[src/rtl/mem_access_unit.sv]
// MEM-stage load/store unit: drives a req/gnt/rvalid data port, packs store lanes, extends load data.
// Latency: misaligned 1 cycle, store >= 2, load >= 3; stall holds the pipeline while an access is in flight.
module mem_access_unit #(
    parameter int unsigned TIMEOUT = 0,
    parameter int unsigned CNT_W   = 8
) (
    input  logic        clk,
    input  logic        rst_n,
    input  logic        op_valid,
    input  logic        op_store,
    input  logic [1:0]  op_size,
    input  logic        op_unsigned,
    input  logic [31:0] op_addr,
    input  logic [31:0] op_wdata,
    output logic        stall,
    output logic        done,
    output logic [31:0] ld_data,
    output logic        exc_misalign,
    output logic        exc_bus,
    output logic        mem_req,
    output logic        mem_we,
    output logic [31:0] mem_addr,
    output logic [3:0]  mem_be,
    output logic [31:0] mem_wdata,
    input  logic        mem_gnt,
    input  logic        mem_rvalid,
    input  logic [31:0] mem_rdata
);

    localparam logic [1:0] S_IDLE = 2'd0;
    localparam logic [1:0] S_REQ  = 2'd1;
    localparam logic [1:0] S_RESP = 2'd2;
    localparam logic [1:0] S_DONE = 2'd3;

    localparam logic [CNT_W-1:0] WD_LAST = CNT_W'((TIMEOUT == 0) ? 0 : TIMEOUT - 1);

    logic [1:0]       state_q, state_d;
    logic [CNT_W-1:0] cnt_q, cnt_d;
    logic [1:0]       size_q, size_d;
    logic             uns_q, uns_d;
    logic [1:0]       lane_q, lane_d;
    logic             req_q, req_d;
    logic             we_q, we_d;
    logic [31:0]      addr_q, addr_d;
    logic [3:0]       be_q, be_d;
    logic [31:0]      wdata_q, wdata_d;
    logic [31:0]      ld_q, ld_d;
    logic             done_q, done_d;
    logic             mis_q, mis_d;
    logic             bus_q, bus_d;

    logic        is_half, is_word, misalign, wd_expire;
    logic [3:0]  be_c;
    logic [31:0] wdata_c;
    logic [7:0]  rb;
    logic [15:0] rh;
    logic [31:0] ext_c;

    // size 3 falls into the word case through op_size[1]
    assign is_half  = (op_size == 2'd1);
    assign is_word  = op_size[1];
    assign misalign = (is_half && op_addr[0]) || (is_word && (op_addr[1:0] != 2'b00));
    assign wd_expire = (TIMEOUT != 0) && (cnt_q == WD_LAST);

    always_comb begin
        be_c    = 4'b0001 << op_addr[1:0];
        wdata_c = {4{op_wdata[7:0]}};
        if (is_word) begin
            be_c    = 4'b1111;
            wdata_c = op_wdata;
        end else if (is_half) begin
            be_c    = op_addr[1] ? 4'b1100 : 4'b0011;
            wdata_c = {2{op_wdata[15:0]}};
        end
    end

    always_comb begin
        case (lane_q)
            2'd0:    rb = mem_rdata[7:0];
            2'd1:    rb = mem_rdata[15:8];
            2'd2:    rb = mem_rdata[23:16];
            default: rb = mem_rdata[31:24];
        endcase
        rh = lane_q[1] ? mem_rdata[31:16] : mem_rdata[15:0];
        if (size_q[1])
            ext_c = mem_rdata;
        else if (size_q == 2'd1)
            ext_c = {(uns_q ? 16'h0000 : {16{rh[15]}}), rh};
        else
            ext_c = {(uns_q ? 24'h000000 : {24{rb[7]}}), rb};
    end

    always_comb begin
        state_d = state_q;
        cnt_d   = cnt_q;
        size_d  = size_q;
        uns_d   = uns_q;
        lane_d  = lane_q;
        we_d    = we_q;
        addr_d  = addr_q;
        be_d    = be_q;
        wdata_d = wdata_q;
        ld_d    = ld_q;
        mis_d   = 1'b0;
        bus_d   = 1'b0;
        case (state_q)
            S_IDLE: begin
                if (op_valid) begin
                    if (misalign) begin
                        state_d = S_DONE;
                        mis_d   = 1'b1;
                    end else begin
                        state_d = S_REQ;
                        cnt_d   = '0;
                        addr_d  = {op_addr[31:2], 2'b00};
                        we_d    = op_store;
                        be_d    = be_c;
                        wdata_d = wdata_c;
                        size_d  = op_size;
                        uns_d   = op_unsigned;
                        lane_d  = op_addr[1:0];
                    end
                end
            end
            S_REQ: begin
                cnt_d = cnt_q + CNT_W'(1);
                // a grant in the expiry cycle still completes the access
                if (mem_gnt) begin
                    state_d = we_q ? S_DONE : S_RESP;
                end else if (wd_expire) begin
                    state_d = S_DONE;
                    bus_d   = 1'b1;
                end
            end
            S_RESP: begin
                cnt_d = cnt_q + CNT_W'(1);
                if (mem_rvalid) begin
                    state_d = S_DONE;
                    ld_d    = ext_c;
                end else if (wd_expire) begin
                    state_d = S_DONE;
                    bus_d   = 1'b1;
                end
            end
            default: state_d = S_IDLE;
        endcase
        req_d  = (state_d == S_REQ);
        done_d = (state_d == S_DONE);
    end

    always_ff @(posedge clk or negedge rst_n) begin
        if (!rst_n) begin
            state_q <= S_IDLE;
            cnt_q   <= '0;
            size_q  <= 2'd0;
            uns_q   <= 1'b0;
            lane_q  <= 2'd0;
            req_q   <= 1'b0;
            we_q    <= 1'b0;
            addr_q  <= 32'h0;
            be_q    <= 4'h0;
            wdata_q <= 32'h0;
            ld_q    <= 32'h0;
            done_q  <= 1'b0;
            mis_q   <= 1'b0;
            bus_q   <= 1'b0;
        end else begin
            state_q <= state_d;
            cnt_q   <= cnt_d;
            size_q  <= size_d;
            uns_q   <= uns_d;
            lane_q  <= lane_d;
            req_q   <= req_d;
            we_q    <= we_d;
            addr_q  <= addr_d;
            be_q    <= be_d;
            wdata_q <= wdata_d;
            ld_q    <= ld_d;
            done_q  <= done_d;
            mis_q   <= mis_d;
            bus_q   <= bus_d;
        end
    end

    assign stall        = ((state_q == S_IDLE) && op_valid) || (state_q == S_REQ) || (state_q == S_RESP);
    assign done         = done_q;
    assign ld_data      = ld_q;
    assign exc_misalign = mis_q;
    assign exc_bus      = bus_q;
    assign mem_req      = req_q;
    assign mem_we       = we_q;
    assign mem_addr     = addr_q;
    assign mem_be       = be_q;
    assign mem_wdata    = wdata_q;

endmodule
[config.mk]
export PLATFORM = asap7
export DESIGN_NAME = mem_access_unit
export DESIGN_NICKNAME = d
export VERILOG_FILES = /design/src/rtl/mem_access_unit.sv
export SDC_FILE = /design/constraint.sdc
export NUM_CORES = 1
export LEC_CHECK = 0
export ABC_AREA = 1
export BUFFER_PORTS_ARGS = -buffer_cell BUFx2_ASAP7_75t_R
export CAP_MARGIN = 10
export CORE_MARGIN = 3
export CORE_UTILIZATION = 53
export CORNER = TC
export DETAILED_ROUTE_END_ITERATION = 10
export PLACE_DENSITY = 0.79
export SKIP_CTS_REPAIR_TIMING = 1
export SYNTH_ARGS = -nofsm -noshare
export SYNTH_HDL_FRONTEND = slang
export SYNTH_SLANG_ARGS = --single-unit
[constraint.sdc]
# times in ps, capacitances in fF
create_clock -name clk -period 333 [get_ports clk]
set_input_delay 33.3 -clock clk [delete_from_list [all_inputs] [get_ports clk]]
set_output_delay 33.3 -clock clk [all_outputs]
set_load 5 [all_outputs]
==> summary.md, run 1 <==
| Metric | Value |
|---|---|
| Yosys top cell area share | `0.4657` |
| Starting density of the core | `0.5418` |
| RSZ-0062 raised after global routing | `no` |
| Post-DP HPWL | `1.915 mm` |
| Final wirelength | `between 2 and 2.5 mm` |
| Vias in the first global route | `a little over 6,000` |
| Number of CTS-inserted buffers | `9` |
| Placed inst area | `between 100 and 150 um2` |
| Worst Setup End Kind | `flip-flop` |
| Fin. Hold Viols | `0` |
| Top-count cell post-synth | `INVx1` |
| Post-synth top cells | `137 x INVx1, 109 x DFFASRHQNx1, 93 x NOR2x1` |
| R2R depth | `6` |
| Fraction of layout instances using a drive strength above 1 | `0.3778` |
| Post-synthesis cell area | `88.73 um2` |
| Slew @ Worst Pin | `129.5 ps` |
| Leak | `79.31 nW` |
| Max clock buf depth | `2` |
| DRT Pass-1 Iters | `4` |
| Largest area contributor in the netlist | `DFFASRHQNx1` |
| Grt ovf | `0` |
| Fin. max-slew vios | `0` |
| Via count | `around 7,100` |
| Residual DRC | `0` |
| # setup viols final | `0` |
| M3 wire len | `around 1.0 mm` |
| Synth cell types | `22` |
| Async SR Flop Fraction | `1.000` |
| Hold WC Path Type | `in -> async` |
| Die area | `358.7 um2` |
| Max Clock Freq | `~3400 MHz` |
| CTS tree | `done` |
| Wire length per cell | `between 2 and 2.5 um` |
| Total I/O pin count | `211` |
| M4 wire length | `460 um` |
| Min Hold Slack | `roughly 2.5 ps` |
| Register area share after synthesis | `0.4657` |
| CP Launch Type | `flip-flop` |
| GP Congestion | `0.5640` |
| Syn Inst Count | `671` |
| Wire length on M2 | `750 um` |
| MaxCap Viol Count | `0` |
| Layout overhead on the synthesized area | `34.54%` |
| Clock slew seen by the registers of the worst setup and hold paths | `30 ps` |
| Die height | `18.94 um` |
| Slew HR | `0.5954` |
| Area of the multi-input gates | `37.81 um2` |
| Mapped Avg Cell Area | `0.1322 um2` |
| Inst Count DP | `1,061` |
| # diodes | `0` |
| Post-layout min period | `297.9 ps` |
| Worst-path fanout max | `76` |
| Setup CP Type | `reg -> reg` |
| H-tree levels | `3` |
| Ys flop type | `DFFASRHQNx1` |
| # port buffers | `~210` |
| DR iter-0 viols | `162` |
| TNS Setup | `0 ps` |
| Power per cell area | `19,590 mW/mm2` |
| Area fraction in compound gates after synthesis | `0.2205` |
| Status | `complete, no violations` |
| Final clock skew | `approximately 5.7 ps` |
| Num rows | `47` |
| # nets final | `roughly 1,200` |
| Final period utilization | `0.8946` |
| FF+latch area | `41.32 um2` |
| Adder and majority cell fraction of the synthesized area | `0` |
| Worst EP required | `385 ps` |
| Synth area leaders | `DFFASRHQNx1 47%, NOR2x1 9.2%, NAND2x1 8.0%` |
| XOR/XNOR Fraction of Synth Area | `0` |
| Simple-Gate Fraction of Synth Area | `0.2056` |
| Worst path arrival time | `between 300 and 400 ps` |
| Die width | `18.94 um` |
| GRT Util Overall | `0.07614` |
| YS warnings | `1` |
| Seq cells post-synth | `109` |
| Post-Layout Cell Count | `1,182` |
| First-pass GRT wire length | `3.419 mm` |
| Peak supply drop | `0.004874 V` |
| ANT nets after route | `0` |
| Largest net degree at the start of global routing | `77` |
| Clock root cell | `BUFx4` |
| Latest clock arrival within the worst-skew pair | `68 ps` |
| Main combinational cell family by area after synthesis | `compound AO/OA/AOI/OAI gates` |
| Final Power | `2.339 mW` |
| Core area | `163.8 um2` |
| Cell area after layout | `119.4 um2` |
| CTS sink cnt | `109` |
| Filler cells | `908` |
| Routed via count divided by cell count | `5.966` |
[layout by cell type, fill, tap and decap left out, drive strengths merged]
master,Yosys,routed
OR2,1,1
OAI21,24,24
NAND3,5,5
DFFASRHQN,109,109
OA21,56,56
AND3,12,12
NOR2,95,95
INV,138,141
BUF,38,342
AND2,6,6
NAND2,81,81
TIELO,1,3
AOI221,5,5
OR3,3,3
TIEHI,1,109
AOI21,56,56
AO21,40,40
[final cells by class]
cell class                      count  area share
Clock buffer                       13     0.01319
Tie cell                          112     0.04104
Sequential cell                   109      0.3461
Tap cell                           94     0.02296
Clock inverter                      3    0.002565
Inverter                          138     0.05093
Multi-Input combinational cell    384      0.3167
Timing Repair Buffer              329      0.2065
[where the power goes]
part	switching [mW]	total, mW	internal [mW]	leakage, nW
registers	0.0961	0.757	0.661	19.4
logic	0.868	1.36	0.489	57.5
clock network	0.132	0.224	0.0927	2.38
total	1.10	2.34	1.24	79.3
[worst paths after layout]
path,end,start,slack (ps)
worst max-delay path,mem_addr[21],state_q[0],35
worst min-delay path,ld_data[26],rst_n,2
worst max register to register,mem_addr[21],state_q[0],35
worst min register to register,ld_data[7],ld_data[7],56
max in group asynchronous,mem_wdata[29],rst_n,233
min in group clk,ld_data[23],mem_rdata[23],3
[worst max-delay path, stage by stage (launching register included)]
cell and delay, ps:
DFFASRHQNx1 74, AND3x1 38, INVx1 14, OR2x2 30
BUFx10 37, NAND2x1 31, OA21x2 26
[per-stage QoR]
step,setup WS (ps),util
detailed placement,48.07,0.6707
floorplan,64.97,-
global route,34.60,0.7289
CTS,48.54,0.6822
finish,35.10,0.7289
global placement,52.13,0.6707
[cells by family (layout without fill, tap and decap cells)]
family          after synthesis  after routing
simple gates                203            203
compound gates              181            181
buf+inv                     176            483
flops                       109            109
other cells                   2            112
[routing by layer]
metal,part of all wire,track usage,vias up
M7,0,0,-
M6,0,0,0
M5,0.079,0.04120,0
M4,0.19,0.07092,122
M3,0.43,0.1255,504
M2,0.31,0.1443,3665
M1,-,-,2761
[sequential cells by signal (all words and copies together) (netlist names)]
register / flops
mem_addr: 30
size_q: 2
mem_be: 4
state_q: 2
mem_req: 1
mem_we: 1
ld_data: 32
mem_wdata: 32
uns_q: 1
done: 1
exc_misalign: 1
lane_q: 2
Note: power is estimated with default switching activity, not from simulation.
==> run 2: changes to the inputs <==
--- a/config.mk
+++ b/config.mk
@@ -7,11 +7,11 @@
 export LEC_CHECK = 0
 export ABC_AREA = 1
-export BUFFER_PORTS_ARGS = -buffer_cell BUFx2_ASAP7_75t_R
 export CAP_MARGIN = 10
 export CORE_MARGIN = 3
-export CORE_UTILIZATION = 53
+export CORE_UTILIZATION = 62
 export CORNER = TC
 export DETAILED_ROUTE_END_ITERATION = 10
-export PLACE_DENSITY = 0.79
+export DONT_BUFFER_PORTS = 1
+export PLACE_DENSITY = 0.77
 export SKIP_CTS_REPAIR_TIMING = 1
 export SYNTH_ARGS = -nofsm -noshare
==> constraint.sdc (replaced) <==
# times in ps, capacitances in fF
create_clock -name clk -period 333 [get_ports clk]
set_input_delay 33.3 -clock clk [delete_from_list [all_inputs] [get_ports clk]]
set_output_delay 33.3 -clock clk [all_outputs]
set_load 10 [all_outputs]
==> summary.md, run 2 (synthesis results as in run 1) <==
| Metric | Value |
|---|---|
| Setup CP Type | `reg -> reg` |
| Clock root cell | `BUFx4` |
| Final period utilization | `0.9349 (+0.04030)` |
| Number of CTS-inserted buffers | `9 (unchanged)` |
| CTS sink cnt | `109 (unchanged)` |
| Inst Count DP | `845 (-20%)` |
| DR iter-0 viols | `144 (-11%)` |
| Residual DRC | `0 (unchanged)` |
| Total I/O pin count | `211 (unchanged)` |
| Num rows | `43 (-8.5%)` |
| MaxCap Viol Count | `0 (unchanged)` |
| Hold WC Path Type | `in -> reg` |
| CP Launch Type | `flip-flop` |
| Filler cells | `637 (-30%)` |
| First-pass GRT wire length | `3.171 mm (-7.3%)` |
| Post-Layout Cell Count | `1,033 (-13%)` |
| Starting density of the core | `0.6404 (+0.09863)` |
| GRT Util Overall | `0.08041 (+0.004267)` |
| Latest clock arrival within the worst-skew pair | `67 ps (about the same)` |
| CTS tree | `done` |
| RSZ-0062 raised after global routing | `no` |
| Post-DP HPWL | `1.811 mm (-5.4%)` |
| Max clock buf depth | `2 (unchanged)` |
| DRT Pass-1 Iters | `4 (unchanged)` |
| Clock slew seen by the registers of the worst setup and hold paths | `31 ps (about the same)` |
| Die width | `17.96 um (-5.2%)` |
| ANT nets after route | `0 (unchanged)` |
| GP Congestion | `0.5646 (+0.11%)` |
| Die height | `17.96 um (-5.2%)` |
| # setup viols final | `0 (unchanged)` |
| Failing checks | `hold timing` |
| TNS Setup | `0 ps (unchanged)` |
| Max Clock Freq | `3212 MHz (-4.3%)` |
| Core area | `138.6 um2 (-15%)` |
| R2R setup slack | `22 ps (-13 ps)` |
| Final wirelength | `2.430 mm (-0.65%)` |
| Worst path arrival time | `362 ps (+13 ps)` |
| # diodes | `0 (unchanged)` |
| Worst-path fanout max | `24 (-68%)` |
| Peak supply drop | `0.01083 V (+120%)` |
| Status | `complete, but fails checks` |
| Commonest cells after routing, fill and taps aside | `173 x BUFx2, 137 x INVx1, 109 x DFFASRHQNx1, 109 x TIEHIx1, 93 x NOR2x1` |
| Slew HR | `0.3858 (-0.2096)` |
| Fin. max-slew vios | `0 (unchanged)` |
| Leak | `70.83 nW (-11%)` |
| Wire length per cell | `2.352 um (+14%)` |
| Commonest non-fill, non-tap cell in the layout | `BUFx2` |
| Die area | `322.7 um2 (-10%)` |
| Power per cell area | `23,700 mW/mm2 (+21%)` |
| Worst EP required | `384 ps (about the same)` |
| Min Hold Slack | `-2.020 ps (-4.482 ps)` |
| Via count | `6,702 (-5.0%)` |
| Largest net degree at the start of global routing | `110 (+43%)` |
| Vias in the first global route | `5,413 (-11%)` |
| Final clock skew | `4.546 ps (-1.137 ps)` |
| Fraction of layout instances using a drive strength above 1 | `0.2851 (-0.09265)` |
| H-tree levels | `3 (unchanged)` |
| Post-layout min period | `311.3 ps (+13.42 ps)` |
| Slew @ Worst Pin | `196.5 ps (+67.08 ps)` |
| Grt ovf | `0 (unchanged)` |
| Fin. Hold Viols | `9 (+9)` |
| Routed via count divided by cell count | `6.488 (+8.7%)` |
| Worst Setup End Kind | `flip-flop` |
| # nets final | `1,048 (-12%)` |
| # port buffers | `0 (-100%)` |
| Layout overhead on the synthesized area | `22.59%` |
## run 2: changes by cell type in the layout (fill, tap and decap cells not counted)
| cell | delta |
|---|---|
| BUFx10 | -1 |
| BUFx2 | -139 |
| BUFx3 | -2 |
| BUFx6f | +2 |
| INVx3 | +1 |
| INVx5 | -1 |
| INVx6 | -1 |
## run 2: final cells by class
cell class              count  area (um2)  area share
clock buffers              13       1.604     0.01474
multi-input cells         384       37.81      0.3475
clock inverters             2      0.1604    0.001474
flip-flops and latches    109       41.32      0.3798
inverters                 138       6.080     0.05589
repair buffers            189       14.41      0.1324
tie cells                 112       4.899     0.04503
well taps                  86       2.508     0.02305
## run 2: power breakdown
group          total (mW)  internal [mW]  switching, mW
Clock               0.216         0.0923          0.123
Combinational        1.60          0.406           1.20
Sequential          0.758          0.662         0.0964
## run 2: metal layers
metal,vias to the layer above,wire [um],track usage
M3,588,1137,0.1456
M7,-,0,0
M6,0,0,0
M5,0,176,0.04806
M4,126,474,0.08414
M2,3508,641,0.1252
M1,2480,-,-
## run 2: worst paths after layout
kind	end	start	depth (start not counted)
max in group asynchronous	mem_addr[2]	rst_n	4
worst min-delay path	mem_wdata[12]	op_wdata[12]	4
worst min register to register	ld_data[7]	ld_data[7]	2
worst max-delay path	mem_addr[21]	state_q[0]	7
worst max register to register	mem_addr[21]	state_q[0]	7
min in group asynchronous	mem_addr[4]	rst_n	3
## run 2: worst max-delay path, stage by stage (launching register included)
cell and delay (ps):
DFFASRHQNx1 74, AND3x1 37, INVx1 13, OR2x2 52
BUFx6f 43, NAND2x1 20, OA21x2 24, BUFx2 18
## run 2: through the flow
stage	instance area, um2	utilization	power (mW)	hold slack, ps	worst slack [ps]
2_1_floorplan	93.55	-	2.138	12.14	64.97
3_3_place_gp	94.30	0.6806	2.231	16.31	56.99
5_1_grt	108.8	0.7851	2.662	-7.305	13.28
3_5_place_dp	94.30	0.6806	2.245	16.68	48.03
6_report	108.8	0.7851	2.579	-2.020	21.68
4_1_cts	96.07	0.6934	2.452	-61.21	43.95
